## config.mk

```make
export PLATFORM = ihp-sg13g2
export DESIGN_NAME = product_bcd_converter
export DESIGN_NICKNAME = d
export VERILOG_FILES = /design/src/rtl/bcd_pkg.sv /design/src/rtl/bcd_digit_adjust.sv /design/src/rtl/product_bcd_converter.sv
export SDC_FILE = /design/constraint.sdc
export NUM_CORES = 1
export LEC_CHECK = 0
export BUFFER_PORTS_ARGS = -buffer_cell sg13g2_buf_2
export CAP_MARGIN = 40
export CORE_ASPECT_RATIO = 1.75
export CORE_UTILIZATION = 40
export DETAILED_ROUTE_END_ITERATION = 12
export GPL_TIMING_DRIVEN = 0
export SETUP_SLACK_MARGIN = 0.1
export SLEW_MARGIN = 20
export SYNTH_ARGS = -nofsm -noshare
export SYNTH_HDL_FRONTEND = slang
export SYNTH_HIERARCHICAL = 1
export SYNTH_SLANG_ARGS = --single-unit
```

## constraint.sdc

```tcl
create_clock -name clock -period 1.11 [get_ports clock]
set_clock_uncertainty 0.15 [all_clocks]
set_input_delay 0.1665 -clock clock [delete_from_list [all_inputs] [get_ports clock]]
set_output_delay 0.1665 -clock clock [all_outputs]
set_load 0.02 [all_outputs]
```

## src/rtl/bcd_pkg.sv

```systemverilog
// rtl/bcd_pkg.sv - shared types and constants for the binary-to-BCD converter
package bcd_pkg;

  typedef enum logic [1:0] {
    IDLE    = 2'd0,
    CONVERT = 2'd1,
    DONE    = 2'd2
  } bcd_state_e;

  localparam int BCD_DIGIT_W    = 4;
  localparam int BCD_ADJ_THRESH = 5;
  localparam int BCD_ADJ_ADD    = 3;

  // True when DIGITS decimal digits can represent every IN_WIDTH-bit value.
  function automatic bit digits_cover(input int in_w, input int digits);
    longint unsigned max_val;
    longint unsigned pow10;
    max_val = (64'd1 << in_w) - 64'd1;
    pow10   = 64'd1;
    for (int i = 0; i < digits; i++) begin
      if (pow10 <= max_val) pow10 = pow10 * 64'd10;
    end
    return pow10 > max_val;
  endfunction

endpackage

```

## src/rtl/bcd_digit_adjust.sv

```systemverilog
// rtl/bcd_digit_adjust.sv - double-dabble add-3 correction for one BCD digit
module bcd_digit_adjust
  import bcd_pkg::*;
(
  input  logic [BCD_DIGIT_W-1:0] digit,
  output logic [BCD_DIGIT_W-1:0] adjusted
);

  always_comb begin
    adjusted = digit;
    if (digit >= BCD_DIGIT_W'(BCD_ADJ_THRESH)) begin
      adjusted = digit + BCD_DIGIT_W'(BCD_ADJ_ADD);
    end
  end

endmodule

```

## src/rtl/product_bcd_converter.sv

```systemverilog
// rtl/product_bcd_converter.sv - sequential shift/add-3 binary-to-BCD converter
module product_bcd_converter
  import bcd_pkg::*;
#(
  parameter int IN_WIDTH = 8,
  parameter int DIGITS   = 3
) (
  input  logic                          clock,
  input  logic                          reset_n,
  input  logic                          start,
  input  logic [IN_WIDTH-1:0]           product,
  output logic [BCD_DIGIT_W*DIGITS-1:0] bcd,
  output logic                          busy,
  output logic                          done
);

  localparam int SW    = BCD_DIGIT_W * DIGITS;
  localparam int CNT_W = $clog2(IN_WIDTH + 1);

  generate
    if (!digits_cover(IN_WIDTH, DIGITS)) begin : g_bad_digits
      $error("product_bcd_converter: DIGITS too small for IN_WIDTH");
    end
  endgenerate

  bcd_state_e           state;
  bcd_state_e           state_next;
  logic [CNT_W-1:0]     cnt;
  logic [SW-1:0]        scratch;
  logic [SW-1:0]        adj_scratch;
  logic [SW-1:0]        scratch_shift;
  logic [IN_WIDTH-1:0]  bin;
  logic [IN_WIDTH-1:0]  bin_shift;
  logic                 last_iter;

  for (genvar g = 0; g < DIGITS; g++) begin : g_adj
    bcd_digit_adjust u_adj (
      .digit    (scratch[g*BCD_DIGIT_W +: BCD_DIGIT_W]),
      .adjusted (adj_scratch[g*BCD_DIGIT_W +: BCD_DIGIT_W])
    );
  end

  // Correct first, then shift {scratch, bin} left with bin's MSB entering scratch.
  assign scratch_shift = {adj_scratch[SW-2:0], bin[IN_WIDTH-1]};
  assign bin_shift     = {bin[IN_WIDTH-2:0], 1'b0};
  assign last_iter     = (cnt == CNT_W'(IN_WIDTH - 1));

  always_comb begin
    state_next = state;
    case (state)
      IDLE:    if (start) state_next = CONVERT;
      CONVERT: if (last_iter) state_next = DONE;
      DONE:    state_next = IDLE;
      default: state_next = IDLE;
    endcase
  end

  // Status flags are registered from the next state so they align with it.
  always_ff @(posedge clock or negedge reset_n) begin
    if (!reset_n) begin
      state   <= IDLE;
      cnt     <= '0;
      scratch <= '0;
      bin     <= '0;
      bcd     <= '0;
      busy    <= 1'b0;
      done    <= 1'b0;
    end else begin
      state <= state_next;
      busy  <= (state_next == CONVERT);
      done  <= (state_next == DONE);
      case (state)
        IDLE: begin
          if (start) begin
            bin     <= product;
            scratch <= '0;
            cnt     <= '0;
          end
        end
        CONVERT: begin
          scratch <= scratch_shift;
          bin     <= bin_shift;
          cnt     <= cnt + CNT_W'(1);
          if (last_iter) bcd <= scratch_shift;
        end
        default: ;
      endcase
    end
  end

endmodule

```

==> tab_implementation.tex, run 1 <==
\begin{tabular}{lr}
\hline
Metric & Value \\
\hline
\multicolumn{2}{l}{\textbf{Floorplanning}} \\
\quad Boundary Pins & 25 \\
\quad Row Count & 31 \\
\quad Initial standard-cell utilization of the core & between 40\% and 50\% \\
\quad Core area & 7990 sq um \\
\quad Die outline width & 104 um \\
\quad Well Taps & 0 \\
\quad Area of the die & between 15000 and 20000 sq um \\
\quad Overall die height & $\sim$160 um \\
\multicolumn{2}{l}{\textbf{Timing}} \\
\quad Sum Neg Setup Slack & -69.0 ps \\
\quad Peak Freq & 878 MHz \\
\quad Unrepaired setup endpoints after global routing & yes \\
\quad Final period demand of the worst path & between 1000 and 1500 ps \\
\quad Worst slew margin relative to its limit & 90.7\% \\
\quad Worst-Margin Slew & 233 ps \\
\quad Final Hold Fails & 0 \\
\quad Pins over their fanout limit & 0 \\
\quad Count of endpoints failing setup in the final report & 9 \\
\quad Final Slew Violations & 0 \\
\quad Worst path setup slack after routing & -28.5 ps \\
\quad Final cycle utilization of the critical path & 103\% \\
\multicolumn{2}{l}{\textbf{Global route}} \\
\quad Global-route wire length before repair & 10.3 mm \\
\quad Via count of the first global-routing pass & 1586 \\
\quad Initial antenna violation count & 0 \\
\quad GRT Total Usage & under 10\% \\
\quad Residual overflow from global routing & 0 \\
\quad Maximum number of pins on one net before global-route repair & 9 \\
\multicolumn{2}{l}{\textbf{Detailed routing}} \\
\quad DR WL/cell & 26.7 um \\
\quad DR pass1 iterations & 4 \\
\quad Antenna Violating Nets Remaining & 0 \\
\quad Number of vias after detailed routing & 1562 \\
\quad Sum of routed wire length over all layers & a little under 7 mm \\
\quad Metal2 layer wirelength in the final routing & between 3 and 4 mm \\
\quad Routed length on Metal3 & $\sim$2.4 mm \\
\quad Highest metal layer used by the detailed router & Metal5 \\
\quad First DRT Iteration DRCs & 170 \\
\quad Post-route DRC & 0 \\
\quad Detail-routed via count per cell & $\sim$6.2 \\
\quad Metal4 wire length & 412 um \\
\multicolumn{2}{l}{\textbf{Critical path}} \\
\quad Buffers \& Inverters on Critical Path & 6 \\
\quad Cell class contributing the biggest share of worst-path delay & buffers and inverters \\
\quad Crit Path Class & flip-flop to flip-flop \\
\quad Most numerous cell on the critical path & sg13g2\_buf\_1 \\
\quad List of cells traversed by the critical path & nand3\_1 > buf\_1 > buf\_1 > buf\_1 > buf\_1 > buf\_1 > buf\_2 > nand3\_1 > nand3b\_1 \\
\quad Worst Setup End Kind & flip-flop \\
\quad Required @ worst endpoint & between 1000 and 1500 ps \\
\quad Worst reg-to-reg path cell count & 9 \\
\quad Reg-to-reg setup timing slack & -30 ps \\
\quad CP max FO & 3 \\
\quad Endpoint arrival time on the critical path & 1090 ps \\
\quad R2r endpoint & cnt[3]\$\_DFFE\_PN0P\_ \\
\quad Startpoint of the lowest-slack register-to-register path & cnt[2]\$\_DFFE\_PN0P\_ \\
\quad Delay contributed by the slowest stage of the critical path & roughly 200 ps \\
\quad Cell with the biggest individual delay on the critical path & sg13g2\_dfrbpq\_2 \\
\quad Critical path startpoint category & flip-flop \\
\multicolumn{2}{l}{\textbf{Power and ir drop}} \\
\quad Leakage component of the power & approximately 0.26 uW \\
\quad Total power density per cell area & between 1000 and 1500 nW/um\^{}2 \\
\quad Highest ir drop seen on vdd & approximately 12000 uV \\
\quad Overall power after layout & between 5000 and 6000 uW \\
\multicolumn{2}{l}{\textbf{Clocking}} \\
\quad TritonCTS sink count & 38 \\
\quad Clock tree root driver cell & sg13g2\_buf\_4 \\
\quad Clock latency reported for the late side of the worst-skew pair & around 230 ps \\
\quad Num CTS Buffers & 9 \\
\quad CTS H-tree depth & 3 \\
\quad CTS Buffer Depth & 2 \\
\quad Clock transition time at the flip-flop clock pins of the worst setup and hold paths & 40 ps \\
\quad Clock tree from TritonCTS & built \\
\multicolumn{2}{l}{\textbf{Logic synthesis}} \\
\quad Synthesized area per cell & 20.1 sq um \\
\quad Synthesized area & 3310 sq um \\
\quad Synthesized instance count & approximately 170 \\
\quad Net count after synthesis & 176 \\
\quad Synth warnings & 6 \\
\multicolumn{2}{l}{\textbf{Status}} \\
\quad Violated checks & setup timing \\
\quad Status & finished, violations left \\
\multicolumn{2}{l}{\textbf{Placed design}} \\
\quad Number of buffers inserted by port buffering & 24 \\
\quad Routability-driven placement congestion ratio & between 0.4 and 0.5 \\
\quad Total half-perimeter wirelength after legalization and detailed placement & 4.39 mm \\
\multicolumn{2}{l}{\textbf{Worst hold path}} \\
\quad Worst min-delay path endpoint & bin[0]\$\_DFFE\_PN0P\_ \\
\quad Hold path startpoint & product[0] \\
\quad Type of the tightest min-delay check & input port to flip-flop \\
\quad Hold Crit Depth & 3 \\
\multicolumn{2}{l}{\textbf{Cells and area}} \\
\quad Fraction of layout cells with a size suffix above 1 & around a third \\
\quad Synth-to-Final Area Change & 34.9\% \\
\quad Number of antenna diodes & 0 \\
\quad Nets@finish & roughly 260 \\
\multicolumn{2}{l}{\textbf{Run}} \\
\quad Maximum capacitance violations & 0 \\
\hline
\end{tabular}
==> registers in the layout, indices dropped and copies added, names as in the netlist <==
signal,count
done,1
bin,8
cnt,4
bcd,12
scratch,12
state,1
==> how the worst max path moves through the flow <==
stage                       start  slack [ps]  cells after the start                 endpoint
2_1_floorplan      done$_DFF_PN0_          30                      4      bcd[10]$_DFFE_PN0P_
3_3_place_gp   cnt[0]$_DFFE_PN0P_        -110                      4       bcd[6]$_DFFE_PN0P_
6_report       cnt[2]$_DFFE_PN0P_         -30                      9       cnt[3]$_DFFE_PN0P_
4_1_cts        cnt[0]$_DFFE_PN0P_          10                      9       cnt[3]$_DFFE_PN0P_
5_1_grt        cnt[2]$_DFFE_PN0P_         -70                      6       bcd[6]$_DFFE_PN0P_
3_5_place_dp   state[0]$_DFF_PN0_        -340                      7  scratch[10]$_DFFE_PN0P_
==> cell usage in the layout, fill, tap and decap left out <==
cell                  count
sg13g2_dfrbpq_1          33
sg13g2_buf_2             31
sg13g2_buf_1             30
sg13g2_o21ai_1           20
sg13g2_a21o_1            16
sg13g2_and2_1            12
sg13g2_a22oi_1           11
sg13g2_mux2_1            11
sg13g2_buf_4             11
sg13g2_buf_8              9
sg13g2_mux2_2             9
sg13g2_nor2_1             7
sg13g2_nor2b_1            7
sg13g2_inv_1              6
sg13g2_dlygate4sd3_1      6
sg13g2_buf_16             5
sg13g2_nand2b_1           5
sg13g2_dfrbpq_2           5
sg13g2_or2_2              3
sg13g2_nand3_1            2
sg13g2_nor3_2             2
sg13g2_nor2b_2            2
sg13g2_xnor2_1            2
sg13g2_nor2_2             1
sg13g2_or2_1              1
sg13g2_inv_2              1
sg13g2_and3_1             1
sg13g2_nand3b_1           1
sg13g2_nand2_1            1
sg13g2_xor2_1             1
==> final cells by class <==
cell class / instances / area (sq um)
Inverter: 5 / 29.0
Clock inverter: 2 / 10.9
Multi-Input combinational cell: 115 / 1360
Fill cell: 434 / 3520
Timing Repair Buffer: 71 / 871
Clock buffer: 14 / 167
Sequential cell: 38 / 1870
Buffer: 7 / 158
==> stage by stage <==
| step | hold WS, ps | cells | util [%] | worst slack (ps) | instance area (sq um) |
|---|---|---|---|---|---|
| finish | 19.4 | 252 | 55.9 | -28.5 | 4460 |
| floorplan | 114 | 165 | - | 27.3 | 3350 |
| CTS | 0.832 | 240 | 53.2 | 12.0 | 4250 |
| global route | 2.26 | 252 | 55.9 | -71.1 | 4460 |
| global placement | 135 | 189 | 44.6 | -109 | 3570 |
| detailed placement | 148 | 202 | 45.8 | -343 | 3660 |
==> worst reg2reg max path: cells and delay by family (launching register included) <==
| family | cells | stage delay [ps] |
|---|---|---|
| buffers and inverters | 6 | 450 |
| flip-flops | 1 | 200 |
| AND/OR/NAND/NOR | 3 | 240 |
==> power by group <==
group          switching (uW)  total (uW)  internal, uW
Clock                     338         691           353
Sequential                298        2950          2650
Combinational             869        2240          1370
Total                    1500        5880          4380
==> metal layers <==
metal   vias up  track usage [%]
Metal2      719             17.7
Metal4        2            0.457
Metal1      778                -
Metal5        -                0
Metal3       63             7.65
==> timing repair <==
action                                  in CTS  in global routing
hold buffers                                 6                  0
endpoints found under the setup margin      36                 36
gates cloned                                 0                  0
pin swaps                                    6                 12
setup buffers                               16                 12
endpoints found under the hold margin        6                  0
gates resized for setup                     29                 15
No activity file was read; power rests on OpenSTA's default activity.
==> inputs of run 2 (changes only) <==
- REMOVE_ABC_BUFFERS: unset -> 1
- clock period: 1.11 -> 1.05 ns (I/O delays scaled with it)
==> tab_implementation.tex, run 2 (synthesis gave the netlist of run 1 again) <==
\begin{tabular}{lr}
\hline
Metric & Value \\
\hline
\multicolumn{2}{l}{\textbf{Timing}} \\
\quad Worst path setup slack after routing & -156 ps \\
\quad Final Slew Violations & 0 \\
\quad Pins over their fanout limit & 0 \\
\quad Worst slew margin relative to its limit & approximately 90\% \\
\quad Unrepaired setup endpoints after global routing & yes \\
\quad Peak Freq & a little over 800 MHz \\
\quad Final period demand of the worst path & about 1200 ps \\
\quad Worst-Margin Slew & 246 ps \\
\quad Final-layout worst hold slack & 78.1 ps \\
\quad Final Hold Fails & 0 \\
\quad Final cycle utilization of the critical path & 115\% \\
\quad Count of endpoints failing setup in the final report & 32 \\
\multicolumn{2}{l}{\textbf{Floorplanning}} \\
\quad Core area & 7990 sq um \\
\quad Initial standard-cell utilization of the core & around 41\% \\
\quad Row Count & 31 \\
\quad Boundary Pins & 25 \\
\quad Well Taps & 0 \\
\quad Die outline width & roughly 100 um \\
\quad Overall die height & 155 um \\
\quad Area of the die & around 16000 sq um \\
\multicolumn{2}{l}{\textbf{Cells and area}} \\
\quad Biggest registers after layout & bcd (12), scratch (12), bin (8) \\
\quad Post-layout utilization of the core & between 50 and 60\% \\
\quad Post-layout instance area & approximately 4400 sq um \\
\quad Post-route insts no fill & approximately 230 \\
\quad Synth-to-Final Area Change & 32.5\% \\
\quad Most frequent standard cell in the layout excluding fill and tap cells & sg13g2\_dfrbpq\_1 \\
\quad Commonest cells after routing, fill and taps aside & 36 x sg13g2\_dfrbpq\_1, 23 x sg13g2\_buf\_2, 20 x sg13g2\_o21ai\_1, 16 x sg13g2\_a21o\_1, 14 x sg13g2\_buf\_8 \\
\quad Fraction of layout cells with a size suffix above 1 & a little under a third \\
\quad Fill cells & 420 \\
\quad Number of antenna diodes & 0 \\
\quad Nets@finish & between 200 and 250 \\
\multicolumn{2}{l}{\textbf{Power and ir drop}} \\
\quad Highest ir drop seen on vdd & 8110 uV \\
\quad Leakage component of the power & approximately 0.27 uW \\
\quad Total power density per cell area & roughly 1400 nW/um\^{}2 \\
\multicolumn{2}{l}{\textbf{Clocking}} \\
\quad Clock tree from TritonCTS & built \\
\quad Clock transition time at the flip-flop clock pins of the worst setup and hold paths & 40 ps \\
\quad Clock tree root driver cell & sg13g2\_buf\_4 \\
\quad CTS H-tree depth & 3 \\
\quad Num CTS Buffers & 9 \\
\quad Clock latency reported for the late side of the worst-skew pair & approximately 240 ps \\
\quad CTS Buffer Depth & 2 \\
\quad TritonCTS sink count & 38 \\
\multicolumn{2}{l}{\textbf{Global route}} \\
\quad Initial antenna violation count & 0 \\
\quad Maximum number of pins on one net before global-route repair & 9 \\
\quad Residual overflow from global routing & 0 \\
\quad GRT Total Usage & 6.02\% \\
\quad Via count of the first global-routing pass & around 1.5k \\
\quad Global-route wire length before repair & around 10 mm \\
\multicolumn{2}{l}{\textbf{Critical path}} \\
\quad Endpoint arrival time on the critical path & 1180 ps \\
\quad CP max FO & 8 \\
\quad Required @ worst endpoint & a little over 1000 ps \\
\quad Delay contributed by the slowest stage of the critical path & 190 ps \\
\quad Crit Path Class & flip-flop to flip-flop \\
\quad List of cells traversed by the critical path & buf\_8 > buf\_8 > buf\_16 > buf\_16 > buf\_16 > or2\_2 > buf\_8 > mux2\_2 \\
\quad Worst Setup End Kind & flip-flop \\
\quad Critical path startpoint category & flip-flop \\
\quad Cell with the biggest individual delay on the critical path & sg13g2\_dfrbpq\_2 \\
\multicolumn{2}{l}{\textbf{Placed design}} \\
\quad Post-Place Setup Slack & -387 ps \\
\quad Routability-driven placement congestion ratio & 0.505 \\
\quad Number of buffers inserted by port buffering & 24 \\
\quad Number of placed instances with taps included & between 200 and 250 \\
\quad Total half-perimeter wirelength after legalization and detailed placement & 4.38 mm \\
\quad Dpl cell area & 3590 sq um \\
\multicolumn{2}{l}{\textbf{Detailed routing}} \\
\quad Detail-routed via count per cell & 6.32 \\
\quad Number of vias after detailed routing & 1467 \\
\quad Post-route DRC & 0 \\
\quad Antenna Violating Nets Remaining & 0 \\
\quad DR WL/cell & around 28 um \\
\quad Sum of routed wire length over all layers & about 6.4 mm \\
\quad First DRT Iteration DRCs & 90 \\
\quad DR pass1 iterations & 4 \\
\multicolumn{2}{l}{\textbf{Status}} \\
\quad Violated checks & setup timing \\
\quad Status & finished, violations left \\
\multicolumn{2}{l}{\textbf{Run}} \\
\quad Maximum capacitance violations & 0 \\
\multicolumn{2}{l}{\textbf{Worst hold path}} \\
\quad Type of the tightest min-delay check & input port to flip-flop \\
\hline
\end{tabular}
[run 2: cell types whose count changed in the layout (fill, tap and decap cells not counted), sizes merged]
cell / delta
buf: -22
dlygate4sd3: +2
[run 2: routing by layer]
layer,GRT usage (%),vias to the layer above,wire (um)
Metal1,-,753,-
Metal2,18.0,681,3730
Metal3,7.49,33,2510
Metal4,0,0,189
Metal5,0,-,0
[run 2: cell type report]
| type | instances | area, sq um | area share [%] |
|---|---|---|---|
| multi-input combinational | 115 | 1360 | 31.0 |
| timing repair buffer | 63 | 991 | 22.6 |
| clock inverter | 2 | 10.9 | 0.248 |
| sequential | 38 | 1870 | 42.5 |
| inverter | 5 | 27.2 | 0.621 |
| clock buffer | 9 | 131 | 2.98 |
[run 2: worst paths after layout]
| kind | end | from | cells past startpoint | slack [ps] |
|---|---|---|---|---|
| worst max-delay path | cnt[0]$_DFFE_PN0P_ | done$_DFF_PN0_ | 8 | -160 |
| max in group asynchronous | scratch[2]$_DFFE_PN0P_ | reset_n | 3 | 220 |
| worst max register to register | cnt[0]$_DFFE_PN0P_ | done$_DFF_PN0_ | 8 | -160 |
| worst min-delay path | bin[6]$_DFFE_PN0P_ | start | 4 | 80 |
| min in group asynchronous | cnt[2]$_DFFE_PN0P_ | reset_n | 2 | 110 |
| worst min register to register | bin[3]$_DFFE_PN0P_ | bin[3]$_DFFE_PN0P_ | 2 | 150 |
[run 2: worst max-delay path, delay by kind of cell, from the launching register on]
| kind | cells | cell delay (ps) |
|---|---|---|
| buffers and inverters | 6 | 460 |
| DFF | 1 | 190 |
| and+or+nand+nor | 1 | 160 |
| muxes | 1 | 130 |
[run 2: report_power, final]
| group | switching (uW) | internal, uW |
|---|---|---|
| combinational | 862 | 1350 |
| clock | 340 | 319 |
| sequential | 331 | 2800 |
| total | 1530 | 4460 |
[run 2: repair_timing]
item	4_1_cts	5_1_grt
endpoints found under the hold margin	8	0
hold buffers	8	0
gates resized for setup	45	14
setup buffers	6	6
pin swaps	6	9
gates cloned	0	0
setup endpoints to repair	40	40
[run 2: per-stage QoR]
step                      setup TNS [ps]  power (uW)
after floorplan                    -5460        4290
after global placement            -11410        4690
after detailed placement           -9310        4840
after CTS                          -3420        5870
after global routing               -5000        6310
final                              -3820        6000
==> inputs of run 3 (changes only) <==
- SYNTH_HIERARCHICAL: 1 -> unset
==> tab_implementation.tex, run 3 <==
\begin{tabular}{lr}
\hline
Metric & Value \\
\hline
\multicolumn{2}{l}{\textbf{Detailed routing}} \\
\quad Post-route DRC & 0 \\
\quad DR pass1 iterations & 4 \\
\quad First DRT Iteration DRCs & between 80 and 90 \\
\quad DR WL/cell & 24.7 um \\
\quad Antenna Violating Nets Remaining & 0 \\
\quad Number of vias after detailed routing & roughly 1.5k \\
\quad Detail-routed via count per cell & between 5 and 6 \\
\quad Sum of routed wire length over all layers & about 6.5 mm \\
\multicolumn{2}{l}{\textbf{Logic synthesis}} \\
\quad \#FFs+latches synth & 38 \\
\quad Synthesized instance count & around 170 \\
\quad Synthesized area & $\sim$3200 sq um \\
\quad Fraction of post-synthesis cell area in the top cell type by area & between 50 and 60\% \\
\quad Synth warnings & 1 \\
\quad Synthesized area per cell & about 18 sq um \\
\quad Distinct cell type count after synthesis & 20 \\
\quad Post-synth top cells & 38 x sg13g2\_dfrbpq\_1, 30 x sg13g2\_o21ai\_1, 16 x sg13g2\_nand2\_1 \\
\quad Cell type contributing the most total cell area after synthesis & sg13g2\_dfrbpq\_1 \\
\quad Post-synth top flop & sg13g2\_dfrbpq\_1 \\
\quad Top area cells in the synthesized netlist & sg13g2\_dfrbpq\_1 59\%, sg13g2\_o21ai\_1 8.6\%, sg13g2\_mux2\_2 4.4\% \\
\quad Library cell with the highest instance count after synthesis & sg13g2\_dfrbpq\_1 \\
\quad Sequential-to-total area share from yosys stat & about three fifths \\
\multicolumn{2}{l}{\textbf{Critical path}} \\
\quad Cell class contributing the biggest share of worst-path delay & simple AND/OR/NAND/NOR gates \\
\quad Worst Setup End Kind & flip-flop \\
\quad Crit Path Class & flip-flop to flip-flop \\
\quad Endpoint arrival time on the critical path & between 1000 and 1500 ps \\
\quad List of cells traversed by the critical path & nand3\_1 > nor3\_2 > buf\_1 > buf\_1 > buf\_1 > buf\_2 > nor2\_2 > a21oi\_1 \\
\quad Critical path startpoint category & flip-flop \\
\quad CP max FO & 3 \\
\quad Cell with the biggest individual delay on the critical path & sg13g2\_dfrbpq\_2 \\
\quad Delay contributed by the slowest stage of the critical path & about 200 ps \\
\quad Buffers \& Inverters on Critical Path & 4 \\
\quad Most numerous cell on the critical path & sg13g2\_buf\_1 \\
\quad Required @ worst endpoint & 1000 ps \\
\multicolumn{2}{l}{\textbf{Timing}} \\
\quad Final cycle utilization of the critical path & 117\% \\
\quad Final Hold Fails & 0 \\
\quad Worst slew margin relative to its limit & between 90\% and 100\% \\
\quad Worst path setup slack after routing & -174 ps \\
\quad Final period demand of the worst path & around 1200 ps \\
\quad Peak Freq & about 800 MHz \\
\quad Final Slew Violations & 0 \\
\quad Unrepaired setup endpoints after global routing & yes \\
\quad Count of endpoints failing setup in the final report & 23 \\
\quad Worst-Margin Slew & 244 ps \\
\quad Pins over their fanout limit & 0 \\
\multicolumn{2}{l}{\textbf{Global route}} \\
\quad Global-route wire length before repair & 9.95 mm \\
\quad GRT Total Usage & between 5 and 6\% \\
\quad Residual overflow from global routing & 0 \\
\quad Via count of the first global-routing pass & 1595 \\
\quad Initial antenna violation count & 0 \\
\quad Maximum number of pins on one net before global-route repair & 9 \\
\multicolumn{2}{l}{\textbf{Clocking}} \\
\quad Clock latency reported for the late side of the worst-skew pair & 220 ps \\
\quad Num CTS Buffers & 9 \\
\quad Clock transition time at the flip-flop clock pins of the worst setup and hold paths & roughly 40 ps \\
\quad Clock tree from TritonCTS & built \\
\quad Clock tree root driver cell & sg13g2\_buf\_4 \\
\quad CTS H-tree depth & 3 \\
\quad CTS Buffer Depth & 2 \\
\quad TritonCTS sink count & 38 \\
\multicolumn{2}{l}{\textbf{Cells and area}} \\
\quad Number of antenna diodes & 0 \\
\quad Fraction of layout cells with a size suffix above 1 & between 30\% and 40\% \\
\quad Synth-to-Final Area Change & 44.3\% \\
\quad Nets@finish & $\sim$280 \\
\quad Post-layout instance area & approximately 4600 sq um \\
\quad Post-route insts no fill & approximately 260 \\
\quad Commonest cells after routing, fill and taps aside & 33 x sg13g2\_dfrbpq\_1, 31 x sg13g2\_buf\_2, 30 x sg13g2\_o21ai\_1, 27 x sg13g2\_buf\_1, 16 x sg13g2\_inv\_1 \\
\quad Biggest registers after layout & bcd (12), scratch (12), bin (8) \\
\quad Post-layout utilization of the core & about three fifths \\
\quad Most frequent standard cell in the layout excluding fill and tap cells & sg13g2\_dfrbpq\_1 \\
\multicolumn{2}{l}{\textbf{Placed design}} \\
\quad Total half-perimeter wirelength after legalization and detailed placement & between 3 and 4 mm \\
\quad Number of buffers inserted by port buffering & 24 \\
\quad Number of placed instances with taps included & 206 \\
\quad Routability-driven placement congestion ratio & 0.473 \\
\quad Dpl cell area & 3430 sq um \\
\multicolumn{2}{l}{\textbf{Floorplanning}} \\
\quad Initial standard-cell utilization of the core & a little over two fifths \\
\quad Die outline width & around 100 um \\
\quad Core area & 7570 sq um \\
\quad Overall die height & 153 um \\
\quad Area of the die & roughly 16000 sq um \\
\quad Well Taps & 0 \\
\quad Row Count & 30 \\
\quad Boundary Pins & 25 \\
\multicolumn{2}{l}{\textbf{Status}} \\
\quad Status & finished, violations left \\
\quad Violated checks & setup timing \\
\multicolumn{2}{l}{\textbf{Worst hold path}} \\
\quad Type of the tightest min-delay check & input port to flip-flop \\
\multicolumn{2}{l}{\textbf{Run}} \\
\quad Maximum capacitance violations & 0 \\
\multicolumn{2}{l}{\textbf{Power and ir drop}} \\
\quad Total power density per cell area & 1370 nW/um\^{}2 \\
\quad Highest ir drop seen on vdd & just under 7000 uV \\
\quad Leakage component of the power & about 0.23 uW \\
\hline
\end{tabular}
==> run 3: cell families (layout without fill, tap and decap cells) <==
group                     Yosys count  count (layout)  synth area share, %
AOI/OAI and AO/OA                  57              57                 17.4
muxes                              10              10                 6.14
xor gates and xnor gates            4               4                 1.84
DFF                                38              38                 58.9
buffers and inverters              22             113                 4.82
and+or+nand+nor                    42              42                 10.9
==> run 3: final cells by class <==
type                    count  area [sq um]
clock inverters             2          10.9
fillers                   387          3000
clock buffers               9           131
inverters                  14          76.2
multi-input cells         113          1230
flip-flops and latches     38          1870
repair buffers             88          1250
==> run 3: per-layer routing <==
metal / GRT usage, % / wire, um
Metal3: 8.27 / 2420
Metal5: 0 / 0
Metal2: 16.5 / 3960
Metal4: 0 / 139
==> run 3: what timing repair did <==
item,CTS,global route
endpoints found under the setup margin,37,40
pin swaps,7,6
cloned,0,0
hold endpoints to repair,7,0
hold buffers,7,0
setup buffers,31,9
gates resized for setup,51,35
==> run 3: tightest hold or removal path, delay by kind of cell <==
family	cells	cell delay [ps]
AOI/OAI and AO/OA	1	70
buffers and inverters	2	90
and+or+nand+nor	1	70
==> run 3: report_power, final <==
part           switching [uW]  internal [uW]
Combinational            1050           1390
Sequential                336           2820
Clock                     328            320
==> run 3: final timing paths <==
kind | startpoint | end | cells past startpoint | slack, ps
min in group asynchronous | reset_n | scratch[4]$_DFFE_PN0P_ | 2 | 100
worst min register to register | bin[2]$_DFFE_PN0P_ | bin[2]$_DFFE_PN0P_ | 2 | 140
max in group asynchronous | reset_n | bcd[2]$_DFFE_PN0P_ | 3 | 300
worst min-delay path | product[0] | bin[0]$_DFFE_PN0P_ | 4 | 50
worst max-delay path | cnt[2]$_DFFE_PN0P_ | bcd[2]$_DFFE_PN0P_ | 8 | -170
worst max register to register | cnt[2]$_DFFE_PN0P_ | bcd[2]$_DFFE_PN0P_ | 8 | -170
==> run 3: per-stage QoR <==
stage	setup WS [ps]	power, uW	TNS (ps)	hold slack, ps
6_report	-174	6250	-1890	48.3
5_1_grt	-244	6570	-3170	44.1
4_1_cts	-110	5790	-1300	37.3
3_5_place_dp	-636	4610	-8880	125
3_3_place_gp	-901	4500	-32680	123
2_1_floorplan	-529	4070	-18590	105
